[src/rtl/qkd_pkg.sv]
// qkd_pkg: shared types and constants for the collapse bank.
// Cell/bank state enums, LFSR taps/seed, statistics counter width.
package qkd_pkg;

  typedef enum logic [1:0] {
    EMPTY     = 2'd0,
    ARMED     = 2'd1,
    COLLAPSED = 2'd2
  } cell_state_t;

  typedef enum logic {
    RUN    = 1'b0,
    KILLED = 1'b1
  } bank_state_t;

  // taps 16,14,13,11 -> bits 15,13,12,10
  localparam logic [15:0] LFSR_TAPS     = 16'hB400;
  localparam logic [15:0] LFSR_SEED_DEF = 16'hACE1;
  localparam int          CNT_W         = 16;

  function automatic logic [CNT_W-1:0] sat_inc(
    input logic [CNT_W-1:0] c
  );
    return (&c) ? c : c + CNT_W'(1);
  endfunction

endpackage

[src/rtl/qkd_lfsr.sv]
// qkd_lfsr: 16-bit Fibonacci LFSR, advances every cycle.
// Ports: clk, reset_n (async low), lfsr (current state).
module qkd_lfsr
  import qkd_pkg::*;
#(
  parameter logic [15:0] SEED = LFSR_SEED_DEF
) (
  input  logic        clk,
  input  logic        reset_n,
  output logic [15:0] lfsr
);

  logic fb;

  assign fb = ^(lfsr & LFSR_TAPS);

  always_ff @(posedge clk or negedge reset_n) begin
    if (!reset_n) begin
      lfsr <= SEED;
    end else begin
      lfsr <= {lfsr[14:0], fb};
    end
  end

endmodule

[src/rtl/qkd_collapse_bank.sv]
// qkd_collapse_bank: DEPTH read-once secrets with basis tags and QBER abort.
// Ports: init/init_addr arm, rd_* measure, fuse_* kill, stats counters.
module qkd_collapse_bank
  import qkd_pkg::*;
#(
  parameter int          WIDTH        = 8,
  parameter int          DEPTH        = 16,
  parameter int          BASIS_W      = 2,
  parameter int          MAX_MISMATCH = 4,
  parameter logic [15:0] LFSR_SEED    = 16'hACE1,
  localparam int         AW           = $clog2(DEPTH)
) (
  input  logic               clk,
  input  logic               reset_n,
  input  logic               init,
  input  logic [AW-1:0]      init_addr,
  input  logic               rd_req,
  input  logic [AW-1:0]      rd_addr,
  input  logic [BASIS_W-1:0] rd_basis,
  output logic               rd_valid,
  output logic [WIDTH-1:0]   rd_data,
  output logic               rd_hit,
  input  logic               fuse_blow,
  output logic               fuse_fire,
  output logic               pad_enable,
  output logic               killed,
  output logic [AW:0]        armed_count,
  output logic [CNT_W-1:0]   match_count,
  output logic [CNT_W-1:0]   mismatch_count
);

  logic [15:0]        lfsr;
  logic               unused_lfsr;
  logic [WIDTH-1:0]   secret;
  logic [BASIS_W-1:0] basis;

  cell_state_t        st_q  [DEPTH];
  logic [WIDTH-1:0]   val_q [DEPTH];
  logic [BASIS_W-1:0] bas_q [DEPTH];

  bank_state_t bank_q;
  bank_state_t bank_d;

  logic same;
  logic rd_armed;
  logic rd_match;
  logic rd_miss;
  logic abort;
  logic kill;
  logic do_init;

  qkd_lfsr #(
    .SEED(LFSR_SEED)
  ) u_lfsr (
    .clk    (clk),
    .reset_n(reset_n),
    .lfsr   (lfsr)
  );

  assign unused_lfsr = ^lfsr;
  assign secret      = lfsr[WIDTH-1:0];
  assign basis       = lfsr[15 -: BASIS_W];

  assign killed  = (bank_q == KILLED);
  assign do_init = init & ~killed;

  // a read racing an init to the same cell never sees it armed
  assign same     = init & rd_req & (init_addr == rd_addr);
  assign rd_armed = rd_req & ~killed & ~same
                  & (st_q[rd_addr] == ARMED);
  assign rd_match = rd_armed & (bas_q[rd_addr] == rd_basis);
  assign rd_miss  = rd_armed & ~rd_match;

  assign abort = rd_miss
               & (MAX_MISMATCH != 0)
               & (mismatch_count != '1)
               & (mismatch_count + CNT_W'(1)
                  == CNT_W'(MAX_MISMATCH));

  always_comb begin
    bank_d = bank_q;
    unique case (bank_q)
      RUN:    if (fuse_blow || abort) bank_d = KILLED;
      KILLED: bank_d = KILLED;
    endcase
  end

  assign kill = (bank_q == RUN) & (bank_d == KILLED);

  always_ff @(posedge clk or negedge reset_n) begin
    if (!reset_n) begin
      bank_q <= RUN;
    end else begin
      bank_q <= bank_d;
    end
  end

  // kill overrides any same-cycle init or collapse
  always_ff @(posedge clk or negedge reset_n) begin
    if (!reset_n) begin
      for (int i = 0; i < DEPTH; i++) begin
        st_q[i]  <= EMPTY;
        val_q[i] <= '0;
        bas_q[i] <= '0;
      end
    end else begin
      for (int i = 0; i < DEPTH; i++) begin
        if (kill) begin
          st_q[i]  <= COLLAPSED;
          val_q[i] <= secret;
        end else if (do_init && init_addr == AW'(i)) begin
          st_q[i]  <= ARMED;
          val_q[i] <= secret;
          bas_q[i] <= basis;
        end else if (rd_armed && rd_addr == AW'(i)) begin
          st_q[i]  <= COLLAPSED;
          val_q[i] <= secret;
        end
      end
    end
  end

  always_ff @(posedge clk or negedge reset_n) begin
    if (!reset_n) begin
      rd_valid       <= 1'b0;
      rd_hit         <= 1'b0;
      rd_data        <= '0;
      fuse_fire      <= 1'b0;
      match_count    <= '0;
      mismatch_count <= '0;
    end else begin
      rd_valid  <= rd_req;
      rd_hit    <= rd_match;
      rd_data   <= rd_match ? val_q[rd_addr] : secret;
      fuse_fire <= rd_armed | kill;
      if (rd_match) begin
        match_count <= sat_inc(match_count);
      end
      if (rd_miss) begin
        mismatch_count <= sat_inc(mismatch_count);
      end
    end
  end

  assign pad_enable = rd_valid & rd_hit & ~killed;

  always_comb begin
    armed_count = '0;
    for (int i = 0; i < DEPTH; i++) begin
      if (st_q[i] == ARMED) begin
        armed_count = armed_count + (AW+1)'(1);
      end
    end
  end

endmodule

[config.mk]
export PLATFORM = ihp-sg13g2
export DESIGN_NAME = qkd_collapse_bank
export DESIGN_NICKNAME = d
export VERILOG_FILES = /design/src/rtl/qkd_pkg.sv /design/src/rtl/qkd_lfsr.sv /design/src/rtl/qkd_collapse_bank.sv
export SDC_FILE = /design/constraint.sdc
export NUM_CORES = 1
export LEC_CHECK = 0
export BUFFER_PORTS_ARGS = -buffer_cell sg13g2_buf_2
export CAP_MARGIN = 20
export CORE_MARGIN = 24
export CORE_UTILIZATION = 56
export CTS_BUF_LIST = sg13g2_buf_8
export DETAILED_ROUTE_END_ITERATION = 8
export GPL_TIMING_DRIVEN = 0
export MAX_ROUTING_LAYER = Metal4
export PLACE_DENSITY = 0.84
export SETUP_SLACK_MARGIN = 0.4
export SYNTH_ARGS = -nofsm -noshare
export SYNTH_HDL_FRONTEND = slang
export SYNTH_SLANG_ARGS = --single-unit
[constraint.sdc]
create_clock -name clk -period 2.35 [get_ports clk]
set_input_delay 0.1175 -clock clk [delete_from_list [all_inputs] [get_ports clk]]
set_output_delay 0.1175 -clock clk [all_outputs]
set_load 0.01 [all_outputs]
======== Word level (Yosys, flattened, before mapping) ========
Cells that the tools add are included.
word-level totals
  bits in registers ....................... 252
  input bits .............................. 15
  output and inout port bits .............. 50
  word-level logic and storage cells ...... 342
cells by class
  add/sub/neg operators ................... 17
  $lt $le $gt $ge ......................... 1
  equality and inequality tests ........... 51
  multiplexer cells ....................... 124
  bitwise logic cells ..................... 21
  reductions and logical operators ........ 72
operator list
  kind                   number
  $mux 8                 51
  $mux 2                 53
  $add 5x1->5 const B    14
  $mux 5                 14
  $eq 4x4->1 const B     16
  $reduce_bool 3->1      16
  $reduce_and 2->1       18
  $eq 2x1->1 const B     17
  $add 16x1->16 const B  2
  $bmux 8 s4             1
  $eq 4x3->1 const B     8
  $logic_and 1x1->1      32
  $reduce_and 16->1      2
  $bmux 2 s4             2
  $eq 16x3->1 const B    1
  $eq 4x2->1 const B     4
  $ne 16x16->1 const B   1
  $reduce_xor 16->1      1
  $and 1x1->1            13
  $eq 4x1->1 const B     2
  $logic_not 4->1        2
  $not 1->1              6
  $ge 5x5->1 const B     1
  $not 4->5              1
  7 further kinds        8

======== Depth between registers and ports, before layout ========
Gate-level depths: netlist of run 1.
  depth in word-level cells ............... 32
  depth in mapped cells ................... 17
  gate-level depth less buffers ........... 11

======== Modules after synthesis ========
A second synthesis of run 1 with hierarchy kept.
unflattened totals
  cell total of the unflattened synthesis .. 1070
  area, all modules ....................... 23093.6 um^2
by module, submodules not included
  module             instances  cells an instance  area each (um^2)  seq. area each (um^2)
  qkd_collapse_bank  1          1039               22200.9           11561.4
  qkd_lfsr           1          31                 892.7             783.8

======== Worst setup path before layout of run 1 ========
No wires, ideal clock.
  path type ............................... register to output
  start point ............................. register st_q[22] (netlist bit)
  end point ............................... output armed_count[2]
  arrival time ............................ 2.156 ns
  required time ........................... 2.233 ns
  slack ................................... 0.076 ns
  stages on the path, launching flop included .. 15
  path buffers ............................ 3
  cell sequence ........................... dfrbpq_1 > nor2b_2 > buf_8 > xnor2_1 > xnor2_1 > buf_8 > mux2_1 > a221oi_1 > xnor2_1 > buf_2 > a21oi_2 > nor2_2 > mux2_1 > a221oi_1 > xor2_1
on the way
  longest elaborated chain between the ends .. 24
RTL lines
  what                              line                      text
  start: declaration                qkd_collapse_bank.sv:37   cell_state_t st_q [DEPTH];
  start signal: indexed assignment  qkd_collapse_bank.sv:102  st_q[i] <= EMPTY;
  start signal: indexed assignment  qkd_collapse_bank.sv:109  st_q[i] <= COLLAPSED;
  start signal: indexed assignment  qkd_collapse_bank.sv:112  st_q[i] <= ARMED;
  $eq 2x1->1 *                      qkd_collapse_bank.sv:150  if (st_q[i] == ARMED) begin
  $mux 5 *                          qkd_collapse_bank.sv:150
  $add 5x1->5                       qkd_collapse_bank.sv:151  armed_count = armed_count + (AW+1)'(1);
  $mux 5 *                          qkd_collapse_bank.sv:150
  $add 5x1->5                       qkd_collapse_bank.sv:151
  $mux 5 *                          qkd_collapse_bank.sv:150
  $add 5x1->5                       qkd_collapse_bank.sv:151
  $mux 5 *                          qkd_collapse_bank.sv:150
  [8 not listed]                    n/a
  $add 5x1->5                       qkd_collapse_bank.sv:151
  $mux 5 *                          qkd_collapse_bank.sv:150
  $add 5x1->5                       qkd_collapse_bank.sv:151
  $mux 5 *                          qkd_collapse_bank.sv:150
  $add 5x1->5                       qkd_collapse_bank.sv:151
  $mux 5 *                          qkd_collapse_bank.sv:150
  $add 5x1->5                       qkd_collapse_bank.sv:151
  $mux 5 *                          qkd_collapse_bank.sv:150
  end: declaration                  qkd_collapse_bank.sv:27   output logic [AW:0] armed_count,
Mark *: on every way between the ends. The rest lies on a longest branch, timed or not.

======== Worst setup path in the final report of run 1 ========
  start point ............................. register st_q[22] (netlist bit)
  end point ............................... output armed_count[3]
Same word-level chain as after synthesis.

==> reports/metrics.yaml, run 1 <==
r2r_cells: 19
first_pass_iters: 5
die_w_um: 252
r2r_end: "st_q[25]$_DFFE_PN0P_"
insertion_delay_ns: 0.28
wl_um: 47600
synth_area_per_cell_sq_um: 19.7
dpl.hpwl_um: 34800
rsz0062_at_grt: "yes"
core-area_sq_mm: 0.0408
fin_nets: 1463
ys_warn_count: 1
io_buffers: 56
clock_sinks: 252
initial_core_util: 0.572
min_to: "u_lfsr.lfsr[9]$_DFF_PN0_"
diodes: 0
fillerInstances: 1769
synth_xor_area_frac: 0.0417
multi_input_area_sq_mm: 0.0101
cellPowerDensity_mw_per_mm2: 343
antenna_left: 0
drive_gt1_frac: 0.173
vias: 10300
whs_path_depth: 0
cts.clk_slew.worst_paths_ns: 0.03
synth_comb_area_leader: "multiplexers"
grt_usage: 0.135
wire_per_inst_um: 32.9
synth_mux_area_frac: 0.157
layout_commonest_cell: "dfrbpq_1"
synth_compound_area_frac: 0.0832
yosysUniqueCellTypes: 34
leakage_nw: 1080
grt_pass1_vias: 10100
startpoint_type: "register"
setup_viol: 56
taps: 0
synth-simple-area-share: 0.143
wl_metal2_um: 24200
final_max_slew_viol_count: 0
register_area_sq_mm: 0.0123
setup_ws_ns: -0.521
cts_tree: "done"
fin_crit_sh: 1.22
route.metal3.wl_um: 20900
synthFlopType: "dfrbpq_1"
synth.top_cell.area_share: 0.530
yosys-top-cells-area: "dfrbpq_1 (53%), mux4_1 (9.0%), mux2_1 (6.7%), a21oi_1 (3.5%), xnor2_1 (3.4%)"
synth_fp_nets: 1200
layout_common_cells: "dfrbpq_1 (251), buf_1 (163), buf_2 (110)"
irDropWorstVdd_v: 0.00431
final_core_util: 0.659
drv_fanout: 0
critPathMaxFanout: 3
dr.first_iter.drc_count: 894
place.gp.congestion: 0.616
tightest_slew_ns: 0.569
required_ns: 2.23
synth_top_area_cell: "dfrbpq_1"
root_buffer: "buf_8"
die_h_um: 252
cts_htree_levels: 3
grt_overflow: 0
hold_class: "register to register"
antenna_found_initial: 0
syn_area_sq_mm: 0.0233
r2r-start: "st_q[15]$_DFFE_PN0P_"
cts_buffers: 41
path_class: "register to output port"
cap_violations: 0
hp-start: "u_lfsr.lfsr[8]$_DFF_PN0_"
grt_pass1_wl_um: 72200
synth_seq_area_share: 0.530
syn-instance-count: 1185
regToRegSetupSlack_ns: -0.14
cts.path.max_buffers: 3
wl_metal4_um: 2420
hold_viol_final: 0
crit_arrival_ns: 2.75
fmax_mhz: 348
max-slew-margin-rel: 0.773
synthToLayoutAreaGrowth_pct: 15.2
critPathCaptureType: "output port"
drc_errors: 0
io_pins: 65
ys_seq_elements: 252
place_ws_ns: -0.910
via_per_inst: 7.09
skew_ns: 0.00871
row_count: 53
min_period_ns: 2.87
grt_max_degree: 9
die-area_sq_mm: 0.0635
status: "complete, but fails checks"
failed_checks: "setup timing"
==> registers in the layout, summed over array words and instances, names as in the netlist, 8 cells and up <==
register / count
match_count: 16
st_q: 32
val_q: 128
mismatch_count: 16
u_lfsr.lfsr: 16
bas_q: 32
rd_data: 8
==> synth_stat cells (10+ instances only) <==
cell type  number
nor3_1         19
mux2_1         86
xor2_1         12
nand4_1        14
xnor2_1        55
nand2b_1       33
buf_2          11
and2_1         10
nand3_1        39
mux4_1         55
nor2_1        108
buf_1          91
and4_1         10
inv_1          31
a21o_1         17
dfrbpq_1      252
a221oi_1       12
a21oi_1        90
nor2b_1        23
nor4_1         14
nand2_1        96
o21ai_1        68
==> area by class of cell <==
class,instances,share of cell area
Multi-Input combinational cell,794,0.375
Timing Repair Buffer,220,0.0808
Sequential cell,252,0.460
Buffer,108,0.0422
Clock inverter,1,0.000405
Inverter,31,0.00635
Clock buffer,41,0.0360
==> metal layers <==
layer / global-route usage / up-vias / share of wire
Metal1: - / 4937 / -
Metal2: 0.247 / 4881 / 0.51
Metal3: 0.151 / 437 / 0.44
Metal4: 0.00146 / 0 / 0.051
Metal5: - / - / 0
==> worst max path at each step <==
stage | slack [ns] | cells after the start | to | start
after CTS | -0.42 | 24 | armed_count[3] | st_q[22]$_DFFE_PN0P_
after global routing | -0.74 | 24 | armed_count[2] | st_q[22]$_DFFE_PN0P_
final | -0.52 | 24 | armed_count[3] | st_q[22]$_DFFE_PN0P_
after detailed placement | -0.91 | 21 | fuse_fire$_DFF_PN0_ | rd_addr[1]
after global placement | -0.95 | 1 | rd_valid$_DFF_PN0_ | reset_n
after floorplan | 0.08 | 14 | armed_count[2] | st_q[22]$_DFFE_PN0P_
==> worst max-delay path: stages, from the launching register on <==
cell	delay [ns]
dfrbpq_2	0.19
nor2b_2	0.11
buf_8	0.09
buf_16	0.06
xnor2_1	0.10
buf_1	0.10
buf_1	0.09
buf_1	0.08
buf_2	0.07
buf_2	0.07
buf_1	0.07
buf_1	0.06
buf_2	0.08
nor3_2	0.04
o21ai_1	0.14
a21oi_2	0.12
a22oi_1	0.13
o21ai_1	0.08
a221oi_1	0.14
buf_2	0.12
xnor2_1	0.09
buf_2	0.10
a221oi_1	0.07
a221oi_1	0.15
buf_2	0.12
==> report_power, final <==
part           switching [mW]  internal (mW)  total, mW
clock network            1.05           1.29       2.34
registers              0.0938           5.99       6.09
logic                   0.391          0.402      0.793
==> through the flow <==
step | power, mW | cell area [sq um] | cells | TNS, ns | hold WS, ns
global route | 9.44 | 26900 | 1447 | -11.18 | 0.202
detailed placement | 6.84 | 24700 | 1345 | -104.52 | 0.192
global placement | 6.82 | 23900 | 1241 | -234.13 | 0.192
finish | 9.22 | 26900 | 1447 | -4.82 | 0.202
floorplan | 6.61 | 23400 | 1185 | 0 | 0.150
CTS | 9.18 | 26800 | 1442 | -1.57 | 0.195
==> kinds of logic after synthesis <==
logic type,after synthesis
xor gates and xnor gates,67
AOI/OAI and AO/OA,197
buffers and inverters,139
muxes,141
DFF,252
and+or+nand+nor,389
==> timing repair <==
item / 4_1_cts / 5_1_grt
resized for setup: 151 / 14
endpoints found under the setup margin: 227 / 226
pin swaps: 34 / 15
hold endpoints to repair: 1 / 0
hold buffers: 1 / 0
setup buffers: 54 / 5
(Power assumes the default switching activity.)
==> inputs of run 2 (changes only) <==
--- a/config.mk
+++ b/config.mk
@@ -7,8 +7,10 @@
 export LEC_CHECK = 0
 export BUFFER_PORTS_ARGS = -buffer_cell sg13g2_buf_2
 export CAP_MARGIN = 20
+export CELL_PAD_IN_SITES_DETAIL_PLACEMENT = 0
+export CELL_PAD_IN_SITES_GLOBAL_PLACEMENT = 1
 export CORE_MARGIN = 24
-export CORE_UTILIZATION = 56
+export CORE_UTILIZATION = 47
 export CTS_BUF_LIST = sg13g2_buf_8
 export DETAILED_ROUTE_END_ITERATION = 8
 export GPL_TIMING_DRIVEN = 0
==> reports/metrics.yaml, run 2 (same netlist as run 1, synthesis figures left out) <==
status: "complete, but fails checks"
failed_checks: "setup timing"
grt_pass1_vias: 10800
cap_violations: 0
root_buffer: "buf_8"
grt_overflow: 0
cts_tree: "done"
diodes: 0
largest_reg_flops: 128
vias: 11200
min_period_ns: 2.85
critPathMaxFanout: 8
dpl.hpwl_um: 34700
worstPathCellList: "nor2b_2, buf_8, buf_16, xnor2_1, buf_1, xnor2_1, buf_8, mux2_2, a221oi_1, xnor2_1, buf_2, buf_8, a21oi_2, nor2_2, mux2_1, a221oi_1, xor2_1, buf_2"
initial_core_util: 0.478
taps: 0
place.gp.congestion: 0.622
power_mw: 9.41
wl_metal2_um: 28000
core-area_sq_mm: 0.0487
wl_metal4_um: 3530
wl_um: 55200
final_max_slew_viol_count: 0
regToRegSetupSlack_ns: -0.12
fillerInstances: 2097
drc_errors: 0
crit_path_top_delay_cell: "a221oi_1"
cp.buffers_inverters: 7
cts.clk_slew.worst_paths_ns: 0.04
tightest_slew_ns: 0.713
cts_htree_levels: 3
design_area_sq_mm: 0.0310
insertion_delay_ns: 0.29
clock_sinks: 252
critPathCaptureType: "output port"
fin_crit_sh: 1.21
route.metal3.wl_um: 23700
startpoint_type: "register"
fmax_mhz: 351
required_ns: 2.23
via_per_inst: 6.90
critPathMaxStageDelay_ns: 0.23
crit_family: "buffers and inverters"
skew_ns: 0.0177
synthToLayoutAreaGrowth_pct: 32.9
hold_viol_final: 0
dr.first_iter.drc_count: 889
grt_max_degree: 9
grt_pass1_wl_um: 78400
leakage_nw: 1420
setup_ws_ns: -0.500
cts.path.max_buffers: 3
fin_tns_setup_ns: -7.03
layout_commonest_cell: "dfrbpq_1"
place_area_sq_mm: 0.0247
grt_usage: 0.126
row_count: 58
max-slew-margin-rel: 0.716
drv_fanout: 0
die-area_sq_mm: 0.0733
io_pins: 65
cellPowerDensity_mw_per_mm2: 304
path_class: "register to output port"
die_h_um: 271
largest_registers: "val_q: 128 flops, bas_q: 32 flops, st_q: 32 flops"
top_register: "val_q"
hold_class: "register to register"
fin_nets: 1632
wire_per_inst_um: 34.2
drive_gt1_frac: 0.326
setup_viol: 118
antenna_found_initial: 0
io_buffers: 56
cts_buffers: 41
crit_arrival_ns: 2.73
irDropWorstVdd_v: 0.00588
die_w_um: 271
layout_common_cells: "dfrbpq_1 (246), buf_1 (239), buf_2 (133)"
first_pass_iters: 5
rsz0062_at_grt: "yes"
antenna_left: 0
[run 2: changes by cell type in the layout (fill, tap and decap cells not counted), moves of 23 or more]
cell	before	now
a21oi_1	86	36
buf_16	1	36
buf_2	110	133
a21oi_2	6	56
nor2_2	5	69
buf_1	163	239
nor2_1	104	40
buf_8	73	126
nand2_2	10	63
nand2_1	86	33
[run 2: where the power goes]
part | internal (mW) | total [mW] | switching [mW]
combinational | 0.459 | 0.886 | 0.427
sequential | 5.99 | 6.10 | 0.107
clock | 1.32 | 2.42 | 1.10
[run 2: worst register-to-register path, delay by kind of cell (launching register included)]
kind / cells / stage delay (ns)
simple gates: 4 / 0.47
flops: 1 / 0.19
compound gates: 3 / 0.29
buf+inv: 9 / 0.78
mux: 3 / 0.60
[run 2: path summary, 6_finish.rpt]
kind | startpoint | end | cells past startpoint
setup / recovery | st_q[22]$_DFFE_PN0P_ | armed_count[2] | 18
hold / removal | u_lfsr.lfsr[8]$_DFF_PN0_ | u_lfsr.lfsr[9]$_DFF_PN0_ | 0
setup reg to reg | st_q[13]$_DFFE_PN0P_ | val_q[105]$_DFFE_PN0P_ | 19
hold reg to reg | u_lfsr.lfsr[8]$_DFF_PN0_ | u_lfsr.lfsr[9]$_DFF_PN0_ | 0
max in group asynchronous | reset_n | bas_q[21]$_DFFE_PN0P_ | 5
min in group asynchronous | reset_n | st_q[31]$_DFFE_PN0P_ | 2
[run 2: layer usage]
layer,GRT usage,share of wire,vias to the layer above
Metal5,-,0,-
Metal4,0.00460,0.064,0
Metal3,0.148,0.43,531
Metal2,0.220,0.51,5341
Metal1,-,-,5283
[run 2: layout make-up]
| class | count | area, sq um | share of cell area |
|---|---|---|---|
| sequential | 252 | 12400 | 0.399 |
| buffer | 108 | 1450 | 0.0469 |
| clock inverter | 1 | 5.44 | 0.000176 |
| multi-input combinational | 794 | 10800 | 0.349 |
| inverter | 31 | 174 | 0.00563 |
| clock buffer | 42 | 991 | 0.0320 |
| timing repair buffer | 389 | 5180 | 0.167 |
[run 2: repair_timing]
item | 4_1_cts | 5_1_grt
setup buffers | 160 | 68
hold buffers | 1 | 0
endpoints found under the setup margin | 233 | 240
pin swaps | 93 | 54
endpoints found under the hold margin | 1 | 0
resized for setup | 388 | 179
[run 2: through the flow]
stage | setup WS [ns] | std cells | utilization | hold slack [ns]
final | -0.500 | 1617 | 0.635 | 0.200
after global routing | -0.700 | 1617 | 0.635 | 0.210
after CTS | -0.382 | 1549 | 0.602 | 0.201
after detailed placement | -0.937 | 1345 | 0.506 | 0.185
after global placement | -1.05 | 1241 | 0.491 | 0.192
after floorplan | 0.0763 | 1185 | - | 0.150
==> inputs of run 3 (changes only) <==
--- a/config.mk
+++ b/config.mk
@@ -10,12 +10,11 @@
 export CELL_PAD_IN_SITES_DETAIL_PLACEMENT = 0
 export CELL_PAD_IN_SITES_GLOBAL_PLACEMENT = 1
 export CORE_MARGIN = 24
-export CORE_UTILIZATION = 47
-export CTS_BUF_LIST = sg13g2_buf_8
+export CORE_UTILIZATION = 55
 export DETAILED_ROUTE_END_ITERATION = 8
 export GPL_TIMING_DRIVEN = 0
 export MAX_ROUTING_LAYER = Metal4
-export PLACE_DENSITY = 0.84
+export PLACE_DENSITY = 0.92
 export SETUP_SLACK_MARGIN = 0.4
 export SYNTH_ARGS = -nofsm -noshare
 export SYNTH_HDL_FRONTEND = slang
==> constraint.sdc (replaced) <==
create_clock -name clk -period 3.5 [get_ports clk]
set_input_delay 0.175 -clock clk [delete_from_list [all_inputs] [get_ports clk]]
set_output_delay 0.175 -clock clk [all_outputs]
set_load 0.01 [all_outputs]
==> reports/metrics.yaml, run 3 (same netlist as run 1, synthesis figures left out) <==
status: "completed"
layout_common_cells: "dfrbpq_1 (250), buf_1 (205), nor2_1 (106)"
cts.path.max_buffers: 3
largest_reg_flops: 128
drive_gt1_frac: 0.107
startpoint_type: "register"
crit_arrival_ns: 2.75
fin_nets: 1431
irDropWorstVdd_v: 0.00427
layout_commonest_cell: "dfrbpq_1"
wire_per_inst_um: 31.9
die-area_sq_mm: 0.0644
root_buffer: "buf_8"
grt_usage: 0.125
io_buffers: 56
grt_max_degree: 9
cap_violations: 0
initial_core_util: 0.566
hold_class: "input port to register"
required_ns: 3.32
insertion_delay_ns: 0.30
antenna_left: 0
dr.first_iter.drc_count: 594
grt_overflow: 0
dpl.hpwl_um: 34500
top_register: "val_q"
taps: 0
core-area_sq_mm: 0.0412
largest_registers: "val_q: 128 flops, bas_q: 32 flops, st_q: 32 flops"
fmax_mhz: 341
vias: 9614
critPathCaptureType: "output port"
hold_viol_final: 0
place_ws_ns: 0.174
cts_htree_levels: 3
synthToLayoutAreaGrowth_pct: 14.0
final_core_util: 0.645
cts_buffers: 41
fin_tns_setup_ns: 0
skew_ns: 0.00834
die_w_um: 254
drc_errors: 0
switching_share: 0.161
diodes: 0
max-slew-margin-rel: 0.796
cellPowerDensity_mw_per_mm2: 261
cts_tree: "done"
first_pass_iters: 5
rsz0062_at_grt: "no"
p_sw_mw: 1.12
fin_crit_sh: 0.837
row_count: 53
drv_fanout: 0
power_frac_seq: 0.591
grt_pass1_vias: 9940
leakage_nw: 1100
antenna_found_initial: 0
cts.clk_slew.worst_paths_ns: 0.03
clock_sinks: 252
setup_viol: 0
grt_pass1_wl_um: 69500
min_period_ns: 2.93
tightest_slew_ns: 0.510
wl_um: 45100
power.internal_mw: 5.81
via_per_inst: 6.79
pwr-share-comb: 0.073
final_max_slew_viol_count: 0
path_class: "register to output port"
p_clk_frac: 0.336
setup_ws_ns: 0.570
die_h_um: 254
place.gp.congestion: 0.653
critPathMaxFanout: 8
io_pins: 65
run 3: metal layers:
layer   up-vias  wire length (um)  track usage
Metal5        -                 0            -
Metal4        0              1310      0.00207
Metal3      242             21200        0.153
Metal2     4503             22600        0.214
Metal1     4869                 -            -
run 3: worst paths after layout:
path / cells past startpoint / endpoint / start / slack (ns)
setup reg to reg: 20 / val_q[24]$_DFFE_PN0P_ / st_q[11]$_DFFE_PN0P_ / 0.58
hold reg to reg: 0 / u_lfsr.lfsr[9]$_DFF_PN0_ / u_lfsr.lfsr[8]$_DFF_PN0_ / 0.21
min in group asynchronous: 3 / val_q[96]$_DFFE_PN0P_ / reset_n / 0.40
hold / removal: 3 / killed$_DFF_PN0_ / fuse_blow / 0.09
max in group asynchronous: 5 / val_q[1]$_DFFE_PN0P_ / reset_n / 2.44
setup / recovery: 17 / armed_count[4] / st_q[22]$_DFFE_PN0P_ / 0.57
run 3: per-stage QoR:
stage                     cell area, sq um  cells  hold WS [ns]  power [mW]
after floorplan                      23300   1185         0.184        4.44
after global placement               23800   1241         0.196        4.58
after detailed placement             24600   1346         0.196        4.59
after CTS                            26300   1393        0.0998        6.90
after global routing                 26600   1415        0.0667        7.09
final                                26600   1415        0.0905        6.93
run 3: timing repair:
item                       in CTS  in global routing
setup endpoints to repair       3                 33
setup buffers                   4                 22
pin swaps                       5                 17
hold endpoints to repair        1                  0
gates resized for setup         1                 25
hold buffers                    1                  0
run 3: worst max-delay path: stages, from the launching register on:
cell	delay, ns
dfrbpq_2	0.19
nor2b_2	0.12
buf_8	0.09
buf_8	0.07
xnor2_1	0.13
xnor2_1	0.17
buf_8	0.12
mux2_2	0.18
a221oi_1	0.20
buf_2	0.14
xnor2_1	0.12
buf_2	0.12
mux2_1	0.16
a22oi_1	0.12
o21ai_1	0.12
or2_1	0.13
a221oi_1	0.16
buf_2	0.12
run 3: final cells by class:
type | instances | area, sq um
plain buffers | 108 | 887
clock buffers | 41 | 1660
clock inverters | 1 | 10.9
fillers | 1933 | 14600
inverters | 31 | 169
multi-input cells | 794 | 9950
flip-flops and latches | 252 | 12300
repair buffers | 188 | 1540
run 3: power by group through the flow:
| stage | clock network, mW | registers (mW) | logic (mW) |
|---|---|---|---|
| 2_1_floorplan | 0 | 4.10 | 0.335 |
| 5_1_grt | 2.44 | 4.10 | 0.549 |
| 3_5_place_dp | 0 | 4.12 | 0.468 |
| 3_3_place_gp | 0 | 4.15 | 0.435 |
| 4_1_cts | 2.34 | 4.09 | 0.474 |
| 6_report | 2.33 | 4.09 | 0.505 |
